### src/rtl/nubus_pkg.sv
// Shared NuBus card definitions: arbiter state encodings, default timing limits
// and the memory request bundle carried from a requester onto the memory port.
package nubus_pkg;

    localparam logic [1:0] ARB_IDLE   = 2'd0;
    localparam logic [1:0] ARB_BUSY_S = 2'd1;
    localparam logic [1:0] ARB_BUSY_C = 2'd2;

    localparam int DEF_TIMEOUT      = 255;
    localparam int DEF_TIMEOUT_W    = 8;
    localparam int DEF_STARVE_LIMIT = 4;

    typedef struct packed {
        logic [31:0] addr;
        logic [31:0] wdata;
        logic [3:0]  write;
    } mem_req_t;

endpackage

### src/rtl/nubus_wdog_counter.sv
// Access watchdog: counts enabled cycles from a clear and flags the cycle in which
// the count reaches LIMIT-1. Holds at that value until cleared.
module nubus_wdog_counter #(
    parameter int W     = 8,
    parameter int LIMIT = 255
) (
    input  logic clk,
    input  logic reset,
    input  logic clear,
    input  logic enable,
    output logic expired
);

    localparam logic [W-1:0] LAST = W'(LIMIT - 1);

    logic [W-1:0] count;

    // NOTE: sequential state uses non-blocking assignments so every flop samples pre-edge values.
    always_ff @(posedge clk) begin
        if (reset || clear) begin
            count <= '0;
        end else if (enable && count != LAST) begin
            count <= count + 1'b1;
        end
    end

    assign expired = enable && (count == LAST);

endmodule

### src/rtl/nubus_mem_arbiter.sv
// Shares the card memory port between the NuBus slave (S) and the local CPU (C).
// S wins ties unless C has lost STARVE_LIMIT ties in a row; a watchdog error-acks hung accesses.
module nubus_mem_arbiter
    import nubus_pkg::*;
#(
    parameter int TIMEOUT      = DEF_TIMEOUT,
    parameter int TIMEOUT_W    = DEF_TIMEOUT_W,
    parameter int STARVE_LIMIT = DEF_STARVE_LIMIT
) (
    input  logic        nub_clkn,
    input  logic        reset,
    input  logic        s_valid,
    input  logic [31:0] s_addr,
    input  logic [31:0] s_wdata,
    input  logic [3:0]  s_write,
    output logic        s_ready,
    output logic        s_err,
    output logic [31:0] s_rdata,
    input  logic        c_valid,
    input  logic [31:0] c_addr,
    input  logic [31:0] c_wdata,
    input  logic [3:0]  c_write,
    output logic        c_ready,
    output logic        c_err,
    output logic [31:0] c_rdata,
    output logic        m_valid,
    output logic [31:0] m_addr,
    output logic [31:0] m_wdata,
    output logic [3:0]  m_write,
    input  logic        m_ready,
    input  logic [31:0] m_rdata,
    output logic        grant_s,
    output logic        grant_c
);

    localparam logic [3:0] STARVE_MAX = 4'(STARVE_LIMIT);

    logic [1:0] state;
    logic [3:0] starve_cnt;
    logic       idle;
    logic       start;
    logic       pick_c;
    logic       done;
    logic       wd_expired;
    mem_req_t   win_req;

    assign idle   = (state == ARB_IDLE);
    assign start  = idle && (s_valid || c_valid);
    assign pick_c = c_valid && (!s_valid || starve_cnt == STARVE_MAX);
    assign done   = !idle && (m_ready || wd_expired);

    // NOTE: every branch assigns win_req, so this stays purely combinational (no latch).
    always_comb begin
        if (pick_c) begin
            win_req = '{addr: c_addr, wdata: c_wdata, write: c_write};
        end else begin
            win_req = '{addr: s_addr, wdata: s_wdata, write: s_write};
        end
    end

    always_ff @(posedge nub_clkn) begin
        if (reset) begin
            state      <= ARB_IDLE;
            m_valid    <= 1'b0;
            m_addr     <= '0;
            m_wdata    <= '0;
            m_write    <= '0;
            starve_cnt <= '0;
        end else begin
            if (start) begin
                state   <= pick_c ? ARB_BUSY_C : ARB_BUSY_S;
                m_valid <= 1'b1;
                m_addr  <= win_req.addr;
                m_wdata <= win_req.wdata;
                m_write <= win_req.write;
            end else if (done) begin
                state   <= ARB_IDLE;
                m_valid <= 1'b0;
            end

            // Counts S wins that C sat through; any gap in C's request forgives the debt.
            if (!c_valid || (start && pick_c)) begin
                starve_cnt <= '0;
            end else if (start && starve_cnt != STARVE_MAX) begin
                starve_cnt <= starve_cnt + 1'b1;
            end
        end
    end

    nubus_wdog_counter #(
        .W     (TIMEOUT_W),
        .LIMIT (TIMEOUT)
    ) u_wdog (
        .clk     (nub_clkn),
        .reset   (reset),
        .clear   (idle),
        .enable  (!idle),
        .expired (wd_expired)
    );

    assign grant_s = (state == ARB_BUSY_S);
    assign grant_c = (state == ARB_BUSY_C);

    // A memory ack on the timeout cycle counts as a normal completion.
    assign s_ready = grant_s && (m_ready || wd_expired);
    assign s_err   = grant_s && wd_expired && !m_ready;
    assign c_ready = grant_c && (m_ready || wd_expired);
    assign c_err   = grant_c && wd_expired && !m_ready;

    assign s_rdata = m_rdata;
    assign c_rdata = m_rdata;

endmodule
### config.mk
export PLATFORM = ihp-sg13g2
export DESIGN_NAME = nubus_mem_arbiter
export DESIGN_NICKNAME = d
export VERILOG_FILES = /design/src/rtl/nubus_pkg.sv /design/src/rtl/nubus_wdog_counter.sv /design/src/rtl/nubus_mem_arbiter.sv
export SDC_FILE = /design/constraint.sdc
export NUM_CORES = 1
export LEC_CHECK = 0
export BUFFER_PORTS_ARGS = -buffer_cell sg13g2_buf_4
export CAP_MARGIN = 25
export CORE_MARGIN = 30
export CORE_UTILIZATION = 41
export CTS_CLUSTER_DIAMETER = 200
export CTS_CLUSTER_SIZE = 6
export DETAILED_ROUTE_END_ITERATION = 8
export HOLD_SLACK_MARGIN = 0.15
export PLACE_DENSITY = 0.83
export SLEW_MARGIN = 40
export SYNTH_ARGS = -nofsm -noshare
export SYNTH_HDL_FRONTEND = slang
export SYNTH_SLANG_ARGS = --single-unit
### constraint.sdc
create_clock -name nub_clkn -period 1.1 [get_ports nub_clkn]
set_clock_uncertainty 0.15 [all_clocks]
set_input_delay 0 -clock nub_clkn [delete_from_list [all_inputs] [get_ports nub_clkn]]
set_output_delay 0 -clock nub_clkn [all_outputs]
set_load 0.05 [all_outputs]
# Word-level counts from Yosys, hierarchy flattened
# Index checks and enable logic that the tools add are counted.
totals:
  wordCells: 46
  ff_bits: 83
  in_bits: 173
classes:
  muxes: 6
  n_addsub: 2
  reduce_logical: 25
  eq_ne: 6
ops:
  columns: ["op", "count"]
  rows:
  - ["two-way mux 68 bit", 1]
  - ["logical AND 1 bit", 13]
  - ["adder 8 x 1 -> 8 bit (second input constant)", 1]
  - ["== test 8 bit (second input constant)", 1]
  - ["!= test 8 bit (second input constant)", 1]
  - ["two-way mux 2 bit", 3]
  - ["logical OR 1 bit", 5]
  - ["adder 4 x 1 -> 4 bit (second input constant)", 1]
  - ["== test 4 x 3 -> 1 bit (second input constant)", 1]
  - ["zero test 1 bit", 4]
  - ["!= test 4 x 3 -> 1 bit (second input constant)", 1]
  - ["== test 2 x 1 -> 1 bit (second input constant)", 1]
  - ["== test 2 bit (second input constant)", 1]
  - ["zero test 2 bit", 1]
  - ["two-way mux 1 bit", 2]
  - ["nonzero test 2 bit", 1]
  - ["OR reduction 2 bit", 1]

# Depth between registers and ports, before layout
# Gate-level depths: netlist of run 1.
depth:
  word_depth: 7
  mapped_depth: 7
  depth_no_buf: 4

# Modules after synthesis
# From an unflattened synthesis of run 1, not the netlist that was laid out.
unflattened:
  hier_cells: 535
  area_unflattened_um2: 8231.9
by_module_without_submodules:
  columns: ["module", "seq_area_each_um2", "instances", "cells_each", "area_per_inst_um2"]
  rows:
  - ["nubus_mem_arbiter", 3674.2, 1, 492, 7489.8]
  - ["nubus_wdog_counter", 391.9, 1, 43, 742.1]

# Least setup slack after synthesis of run 1
# Ideal clock, no wire load.
synth_path:
  path_kind: "reg2out"
  from: "register u_wdog.count[4]"
  to: "output port c_err"
  setup_slack_ns: -0.172
  required_ns: 0.950
  stages_incl_launch_ff: 4
  arrival_ns: 1.122
  cell_sequence: "dfrbpq_1 -> and4_1 -> nand4_1 -> nor3_1"
synth_via:
  elab_chain_len: 4
synth_lines:
  columns: ["item", "line", "text"]
  rows:
  - ["start, declared", "nubus_wdog_counter.sv:16", "logic [W-1:0] count;"]
  - ["start signal, assigned", "nubus_wdog_counter.sv:23", "count <= count + 1'b1;"]
  - ["== test 8 bit", "nubus_wdog_counter.sv:27", "assign expired = enable && (count == LAST);"]
  - ["logical AND 1 bit", "nubus_wdog_counter.sv:27", null]
  - ["logical AND 1 bit (2 in a row)", "nubus_mem_arbiter.sv:108", "assign c_err = grant_c && wd_expired && !m_ready;"]
  - ["end, declared", "nubus_mem_arbiter.sv:24", "output logic c_err,"]
# No other way between the ends.

# Final worst setup path of run 1
layout_path:
  from: "register starve_cnt[3]"
  to: "register m_wdata[1]"
layout_via:
  elab_chain_len: 4
layout_lines:
  columns: ["item", "line", "text"]
  rows:
  - ["start, declared", "nubus_mem_arbiter.sv:39", "logic [3:0] starve_cnt;"]
  - ["start signal, assigned", "nubus_mem_arbiter.sv:85", "starve_cnt <= starve_cnt + 1'b1;"]
  - ["== test 4 x 3 -> 1 bit", "nubus_mem_arbiter.sv:49", "assign pick_c = c_valid && (!s_valid || starve_cnt == STARVE_MAX);"]
  - ["logical OR 1 bit", "nubus_mem_arbiter.sv:49", null]
  - ["logical AND 1 bit", "nubus_mem_arbiter.sv:49", null]
  - ["two-way mux 68 bit", "nubus_mem_arbiter.sv:54", "if (pick_c) begin"]
  - ["end signal, assigned", "nubus_mem_arbiter.sv:74", "m_wdata <= win_req.wdata;"]
  - ["end, declared", "nubus_mem_arbiter.sv:28", "output logic [31:0] m_wdata,"]
# No other way between the ends.
# A chain may end at the register's enable or synchronous reset.

==> impl_metrics.py, run 1 <==
metrics = {
    "drt": {
        "drt-total-wl_um": 49100,
        "routedWlPerCell_um": 43.1,
        "viasPerCell": 6.27,
        "ant_nets": 0,
        "drtIter0Drc": 935,
        "drc": 0,
        "route.vias.total": 7144,
        "drt_pass1_iterations": 4,
    },
    "die": {
        "ios": 312,
        "die_h_um": 201,
        "die_w_um": 201,
        "initial_core_util": 0.415,
        "fp.coreArea_um2": 19600,
        "die-area_um2": 40300,
        "row_count": 37,
        "taps": 0,
    },
    "sta": {
        "holdWs_ns": 0.169,
        "totalNegativeSetupSlack_ns": -15.24,
        "finalHoldViolCount": 0,
        "layout_setup_ws_ns": -0.338,
        "drv_slew": 0,
        "period_share": 1.31,
        "worst_pin_slew_ns": 0.491,
        "slew_headroom": 0.804,
        "period_minus_slack_ns": 1.44,
        "drv_fanout": 1,
        "max_freq_mhz": 696,
        "rsz0062_at_grt": "true",
        "setup_violations": 80,
    },
    "clock_network": {
        "cts_buffers": 17,
        "root_buffer": "buf_8",
        "clock-sinks": 83,
        "cts_tree": "built",
        "htreeDepth": 4,
        "clk_latency_ns": 0.29,
        "cts_buffer_depth": 2,
        "clk_pin_slew_ns": 0.03,
    },
    "logic_synthesis": {
        "syn-instance-count": 530,
        "syn_area_um2": 8140,
        "yosys-top-cells-area": "dfrbpq_1 50%, a221oi_1 12%, inv_1 9.6%",
        "synthDominantCellAreaShare": 0.500,
        "yosys_warnings": 1,
        "yosysTopAreaCell": "dfrbpq_1",
        "ys_ff_latch": 83,
        "yosysUniqueCellTypes": 29,
        "ys_seq_area_frac": 0.500,
        "postSynthAreaPerCell_um2": 15.4,
    },
    "layout": {
        "drive_above_1_share": 0.276,
        "finalInstanceArea_um2": 18300,
        "post-route-util": 0.933,
        "finalNetCount": 1301,
        "synthToLayoutAreaGrowth_pct": 125,
        "finalNonFillerCells": 1140,
    },
    "min_path": {
        "worstHoldPathType": "in2reg",
    },
    "setup_path": {
        "crit_type": "reg2reg",
        "cp_cell_sequence": "or2_1, or3_1, and3_2, buf_8, buf_4, buf_8, a221oi_1",
        "critPathBufInv": 3,
        "critPathArrivalTime_ns": 1.40,
        "cpMostUsedCell": "buf_8",
        "crit_slowest_cell": "a221oi_1",
        "cp_data_required_time_ns": 1.06,
        "cp_top_family": "simple AND/OR/NAND/NOR gates",
        "slowest_delay_ns": 0.22,
        "path_max_fanout": 7,
        "cp-start-kind": "flop",
        "endpoint_kind": "flop",
    },
    "place": {
        "port_buffers": 215,
        "post-dp-hpwl_um": 20100,
        "gp_congestion": 0.595,
        "dpl_cell_area_um2": 11800,
        "dpl.cell_count": 808,
    },
    "grt": {
        "grt_remaining_overflow": 0,
        "grt_usage": 0.111,
        "grt_pass1_vias": 5669,
        "grt_pass1_wl_um": 47700,
        "antenna_found_initial": 1,
        "grt_max_degree": 17,
    },
    "outcome": {
        "violations": "max-fanout violations, negative setup slack",
        "status": "finished with violations",
    },
    "power_and_ir_drop": {
        "max-vdd-ir-drop_mv": 5.73,
        "p_leak_nw": 381,
        "p_per_area_nw_per_um2": 608,
    },
    "run": {
        "drv_cap": 0,
    },
}
==> cell families (layout without fill, tap and decap cells) <==
group                     count (synthesis)  count (layout)  synth area share
other                                     1              84          0.000892
xor gates and xnor gates                 10              10            0.0178
DFF                                      83              83             0.500
muxes                                     1               1           0.00223
AOI/OAI and AO/OA                       144             144             0.207
buffers and inverters                   240             767             0.216
and+or+nand+nor                          51              51            0.0566
==> Yosys cell counts <==
cell / number
o21ai_1: 71
nand2_1: 6
and4_1: 2
nand4_1: 1
buf_16: 3
mux2_1: 1
nor2b_1: 1
nand2b_2: 1
buf_2: 14
nand2b_1: 2
nand3_1: 6
buf_8: 8
tiehi: 1
nor2_2: 1
or3_1: 1
a21o_1: 1
nor2_1: 16
and3_1: 2
nor4_1: 4
a221oi_1: 68
xnor2_1: 8
buf_4: 1
xor2_1: 2
dfrbpq_1: 83
a21oi_1: 4
buf_1: 70
nor3_1: 6
or2_1: 2
inv_1: 144
==> worst min-delay path, delay by kind of cell <==
family | cells | cell delay, ns
AO/OA/AOI/OAI | 1 | 0.08
buffers and inverters | 3 | 0.50
==> worst paths after layout <==
| kind | start | endpoint | slack, ns | depth (start not counted) |
|---|---|---|---|---|
| worst max-delay path | starve_cnt[3] | m_wdata[1] | -0.34 | 7 |
| worst min-delay path | c_addr[23] | m_addr[23] | 0.17 | 4 |
| worst max register to register | starve_cnt[3] | m_wdata[1] | -0.34 | 7 |
| worst min register to register | u_wdog.count[0] | u_wdog.count[0] | 0.19 | 1 |
==> through the flow <==
stage | setup WS, ns | power [mW]
after global placement | -0.105 | 6.28
after floorplan | -0.172 | 5.71
after global routing | -0.362 | 11.3
after CTS | -0.146 | 10.3
final | -0.338 | 11.1
after detailed placement | -0.144 | 6.30
==> layout by cell type (no fill, tap or decap), drive strengths merged <==
master and n:
inv 157, xor2 2, or3 1, and3 2
nor3 6, nor4 4, antennanp 1, dlygate4sd3 287
or2 2, o21ai 71, a21oi 4, tiehi 83
nand4 1, a221oi 68, nor2 17, dfrbpq 83
nand2b 3, nand3 6, mux2 1, a21o 1
nor2b 1, and4 2, xnor2 8, buf 323
nand2 6
==> metal layers <==
| layer | GRT usage | part of all wire | wire length, um |
|---|---|---|---|
| Metal4 | 0.00543 | 0.14 | 7000 |
| Metal5 | 0 | 0.00022 | 11 |
| Metal3 | 0.151 | 0.34 | 16800 |
| Metal2 | 0.306 | 0.52 | 25300 |
==> state kept, by name, summed over array words and instances, names as in the netlist <==
register / cells
state: 2
m_wdata: 32
m_addr: 32
u_wdog.count: 8
m_write: 4
m_valid: 1
starve_cnt: 4
==> timing repair <==
action | 4_1_cts | 5_1_grt
pin swaps | 32 | 53
setup buffers | 9 | 7
endpoints found under the hold margin | 151 | 79
hold buffers | 170 | 117
resized for setup | 74 | 22
endpoints found under the setup margin | 73 | 83
==> area by class of cell <==
type / count / area [um^2]
Tie cell: 83 / 602
Fill cell: 352 / 1320
Clock inverter: 13 / 70.8
Inverter: 144 / 784
Clock buffer: 17 / 749
Multi-Input combinational cell: 206 / 2390
Antenna cell: 1 / 5.44
Sequential cell: 83 / 4070
Timing Repair Buffer: 593 / 9610
==> power breakdown <==
group | internal [mW] | total (mW) | switching, mW
logic | 1.53 | 3.11 | 1.58
registers | 4.42 | 4.60 | 0.175
clock network | 2.21 | 3.40 | 1.19
Power figures use the tool's default switching activity.
==> run 2: changes to the inputs <==
Settings changed: CORE_ASPECT_RATIO from default to 1.1, SKIP_CTS_REPAIR_TIMING from default to 1.
==> run 2 against run 1 <==
Net effect:
- the flow finishes with violations (negative hold slack, max-fanout violations, negative setup slack)
- final cell count decreased by 11%
- core utilization is 12 points lower
- count of clock-buffer cells in the layout stayed put
- power down 6.4%
- first-iteration DRC count is 36% lower
- routed wire length decreased by 31%
- hold slack lost 0.44 ns
- critical path depth decreased by 2
- global-route usage fell by 3.4 points
- fmax rose by 13%
- register-to-register slack better by 0.19 ns
- sequential power decreased by 1%
- critical endpoint is now c_ready
- highest routed layer is now Metal4
==> impl_metrics.py, run 2 (synthesis gave the netlist of run 1 again) <==
metrics = {
    "sta": {
        "setup_violations": 76,
        "drv_slew": 0,
        "max_freq_mhz": 785,
        "finalHoldViolCount": 72,
        "worst_pin_slew_ns": 0.469,
        "totalNegativeSetupSlack_ns": -6.91,
        "slew_headroom": 0.813,
        "drv_fanout": 1,
        "holdWs_ns": -0.269,
        "period_minus_slack_ns": 1.27,
        "period_share": 1.16,
        "layout_setup_ws_ns": -0.174,
        "rsz0062_at_grt": "true",
    },
    "layout": {
        "reg_top3": "m_addr x32, m_wdata x32, u_wdog.count x8",
        "synthToLayoutAreaGrowth_pct": 97.2,
        "n_antenna_cell": 0,
        "finalNetCount": 1174,
        "finalInstanceArea_um2": 16000,
        "layout_commonest_cell": "buf_4",
        "drive_above_1_share": 0.298,
        "seqCellArea_um2": 4070,
        "finalNonFillerCells": 1012,
        "multi_input_area_um2": 2410,
        "post-route-util": 0.813,
        "fillers": 652,
        "layout_common_cells": "211 x buf_4, 169 x dlygate4sd3_1, 157 x inv_1, 83 x tiehi, 80 x dfrbpq_1",
    },
    "grt": {
        "grt_remaining_overflow": 0,
        "grt_max_degree": 17,
        "grt_pass1_vias": 4402,
        "grt_usage": 0.0773,
        "antenna_found_initial": 0,
        "grt_pass1_wl_um": 33500,
    },
    "place": {
        "post-dp-hpwl_um": 20000,
        "dpl_cell_area_um2": 11800,
        "port_buffers": 215,
        "gp_congestion": 0.594,
        "dpl.cell_count": 805,
        "dp_slack_ns": -0.106,
    },
    "setup_path": {
        "critPathBufInv": 1,
        "path_max_fanout": 5,
        "slowest_delay_ns": 0.22,
        "critPathArrivalTime_ns": 1.12,
        "cp-start-kind": "flop",
        "endpoint_kind": "output port",
        "crit_type": "reg2out",
        "cp_cell_sequence": "nor2b_1, and4_1, a21oi_2, nor2_2, buf_8",
        "cp_top_family": "simple AND/OR/NAND/NOR gates",
        "cp_data_required_time_ns": 0.95,
        "crit_slowest_cell": "dfrbpq_1",
    },
    "drt": {
        "drtIter0Drc": 602,
        "drc": 0,
        "route.vias.total": 5495,
        "drt_pass1_iterations": 4,
        "viasPerCell": 5.43,
        "ant_nets": 0,
        "drt-total-wl_um": 33900,
        "routedWlPerCell_um": 33.5,
    },
    "power_and_ir_drop": {
        "p_leak_nw": 449,
        "max-vdd-ir-drop_mv": 13.3,
        "p_per_area_nw_per_um2": 648,
        "power_mw": 10.4,
    },
    "die": {
        "die_w_um": 194,
        "die-area_um2": 40400,
        "ios": 312,
        "initial_core_util": 0.412,
        "taps": 0,
        "fp.coreArea_um2": 19700,
        "row_count": 39,
        "die_h_um": 208,
    },
    "clock_network": {
        "cts_tree": "built",
        "cts_buffer_depth": 2,
        "clk_pin_slew_ns": 0.03,
        "clock-sinks": 83,
        "root_buffer": "buf_8",
        "htreeDepth": 4,
        "cts_buffers": 17,
        "clk_latency_ns": 0.29,
    },
    "run": {
        "drv_cap": 0,
    },
    "outcome": {
        "status": "finished with violations",
        "violations": "negative hold slack, max-fanout violations, negative setup slack",
    },
    "min_path": {
        "worstHoldPathType": "in2reg",
    },
}
## run 2: area by class of cell
type | instances | area share
timing repair buffer | 466 | 0.458
multi-input combinational | 206 | 0.150
tie | 83 | 0.0376
inverter | 144 | 0.0489
sequential | 83 | 0.254
clock buffer | 17 | 0.0467
clock inverter | 13 | 0.00441
## run 2: worst reg2reg max path: stages, from the launching register on
cell      delay [ns]
dfrbpq_1        0.17
nand2b_2        0.11
or3_1           0.16
and3_2          0.14
buf_8           0.12
buf_16          0.08
a221oi_1        0.17
## run 2: path summary, 6_finish.rpt
kind              startpoint         endpoint  slack (ns)  cells after the start
max          u_wdog.count[0]          c_ready       -0.17                      5
max reg2reg    starve_cnt[1]       m_wdata[5]       -0.15                      6
min               c_addr[22]       m_addr[22]       -0.27                      3
min reg2reg  u_wdog.count[3]  u_wdog.count[3]        0.18                      2
## run 2: layer usage
layer,wire length [um],vias to the layer above,GRT usage
Metal1,-,2634,-
Metal4,2040,0,0.00179
Metal2,19200,2581,0.195
Metal5,0,-,0
Metal3,12600,280,0.121
## run 2: where the power goes
part	total, mW	switching, mW	internal, mW
clock network	3.27	1.06	2.21
registers	4.55	0.129	4.42
logic	2.57	1.34	1.23
total	10.4	2.53	7.87
==> run 3: changes to the inputs <==
Settings changed: REMOVE_ABC_BUFFERS from default to 1.
==> run 3 against run 2 <==
Net effect:
- final cell count rose by 1.4%
- non-clock buffer count rose by 14
- clock power is essentially flat
- first-iteration DRC count fell by 12%
- sequential share of layout area fell by 0.36 points
- largest power group unchanged
- the run still ends with negative hold slack, max-fanout violations, negative setup slack unresolved
- sequential power hardly changed
- worst setup slack lost 0.070 ns
- hold slack improved by 0.0043 ns
- power rose by 0.77%
==> impl_metrics.py, run 3 (synthesis gave the netlist of run 1 again) <==
metrics = {
    "outcome": {
        "status": "finished with violations",
        "violations": "negative hold slack, max-fanout violations, negative setup slack",
    },
    "drt": {
        "route.vias.total": 5979,
        "drtIter0Drc": 529,
        "drc": 0,
        "routedWlPerCell_um": 37.8,
        "drt_pass1_iterations": 4,
        "drt-total-wl_um": 38800,
        "viasPerCell": 5.83,
        "ant_nets": 0,
    },
    "power_and_ir_drop": {
        "p_int_mw": 7.90,
        "p_seq_frac": 0.435,
        "power_mw": 10.5,
        "p_leak_nw": 444,
        "power_switching_mw": 2.58,
        "clkPwrFrac": 0.310,
        "p_per_area_nw_per_um2": 644,
        "power_frac_comb": 0.255,
        "max-vdd-ir-drop_mv": 10.9,
        "p_sw_frac": 0.246,
    },
    "setup_path": {
        "endpoint_kind": "flop",
        "critPathArrivalTime_ns": 1.33,
        "path_max_fanout": 7,
        "ff2ff_setup_slack_ns": -0.22,
        "cp-start-kind": "primary input",
        "crit_type": "in2reg",
        "cp_data_required_time_ns": 1.09,
    },
    "run": {
        "drv_cap": 0,
    },
    "layout": {
        "reg_top3": "m_addr x32, m_wdata x32, u_wdog.count x8",
        "n_antenna_cell": 0,
        "finalNetCount": 1188,
        "layout_commonest_cell": "buf_4",
        "synthToLayoutAreaGrowth_pct": 100,
        "layout_common_cells": "215 x buf_4, 172 x dlygate4sd3_1, 156 x inv_1, 83 x tiehi, 80 x dfrbpq_1",
        "post-route-util": 0.824,
        "drive_above_1_share": 0.288,
    },
    "place": {
        "post-dp-hpwl_um": 22800,
        "gp_congestion": 0.594,
        "port_buffers": 215,
        "dp_slack_ns": -0.261,
    },
    "grt": {
        "antenna_found_initial": 0,
        "grt_max_degree": 17,
        "grt_usage": 0.0870,
        "grt_remaining_overflow": 0,
        "grt_pass1_wl_um": 36500,
        "grt_pass1_vias": 4585,
    },
    "sta": {
        "finalHoldViolCount": 67,
        "drv_slew": 0,
        "max_freq_mhz": 744,
        "slew_headroom": 0.764,
        "drv_fanout": 1,
        "period_share": 1.22,
        "layout_setup_ws_ns": -0.244,
        "period_minus_slack_ns": 1.34,
        "worst_pin_slew_ns": 0.591,
        "holdWs_ns": -0.265,
        "totalNegativeSetupSlack_ns": -13.50,
        "setup_violations": 78,
        "rsz0062_at_grt": "true",
    },
    "die": {
        "die_h_um": 208,
        "die-area_um2": 40400,
        "taps": 0,
        "die_w_um": 194,
        "ios": 312,
        "fp.coreArea_um2": 19700,
        "row_count": 39,
        "initial_core_util": 0.412,
    },
    "clock_network": {
        "root_buffer": "buf_8",
        "htreeDepth": 4,
        "clk_pin_slew_ns": 0.03,
        "cts_tree": "built",
        "clk_latency_ns": 0.29,
        "cts_buffer_depth": 2,
        "clock-sinks": 83,
        "cts_buffers": 17,
    },
    "min_path": {
        "worstHoldPathType": "in2reg",
    },
}
## run 3: cell types whose count changed in the layout (fill, tap and decap cells not counted), moves of 3 or more
cell	previous run	this run
buf_16	28	35
dlygate4sd3_1	169	172
buf_1	36	47
buf_4	211	215
buf_8	27	18
## run 3: metrics by stage
step	cell area, um^2	cells
final	16300	1026
after global routing	16300	1026
after CTS	12700	837
after detailed placement	11800	807
after global placement	11800	805
after floorplan	7760	516
## run 3: final cells by class
class	instances	area [um^2]
Multi-Input combinational cell	206	2370
Fill cell	613	3470
Clock inverter	13	70.8
Timing Repair Buffer	480	7620
Clock buffer	17	749
Tie cell	83	602
Sequential cell	83	4070
Inverter	144	786
## run 3: final timing paths
check                                startpoint               to  depth (start not counted)
worst min-delay path                 c_addr[24]       m_addr[24]                          3
worst max register to register         state[0]      m_wdata[19]                          7
worst min register to register  u_wdog.count[7]  u_wdog.count[7]                          2
worst max-delay path                    c_valid      m_wdata[19]                          9
## run 3: metal layers
metal   part of all wire  wire length (um)  global-route usage
Metal5             0.029              1120              0.0177
Metal3              0.35             13500               0.133
Metal2              0.54             20800               0.203
Metal4             0.087              3360                   0
## run 3: worst max-delay path: stages
cell and delay (ns):
buf_4 0.06, dlygate4sd3_1 0.43, nor2_1 0.11, nor2_1 0.13
buf_2 0.15, buf_8 0.10, buf_2 0.11, o21ai_1 0.10
a221oi_1 0.13
## run 3: power by group through the flow
stage               sequential, mW  combinational (mW)  clock, mW
floorplan                     4.97               0.374          0
global placement              4.56                1.73          0
detailed placement            4.57                1.75          0
CTS                           4.54                1.76       3.27
global route                  4.57                2.77       3.41
finish                        4.55                2.67       3.25
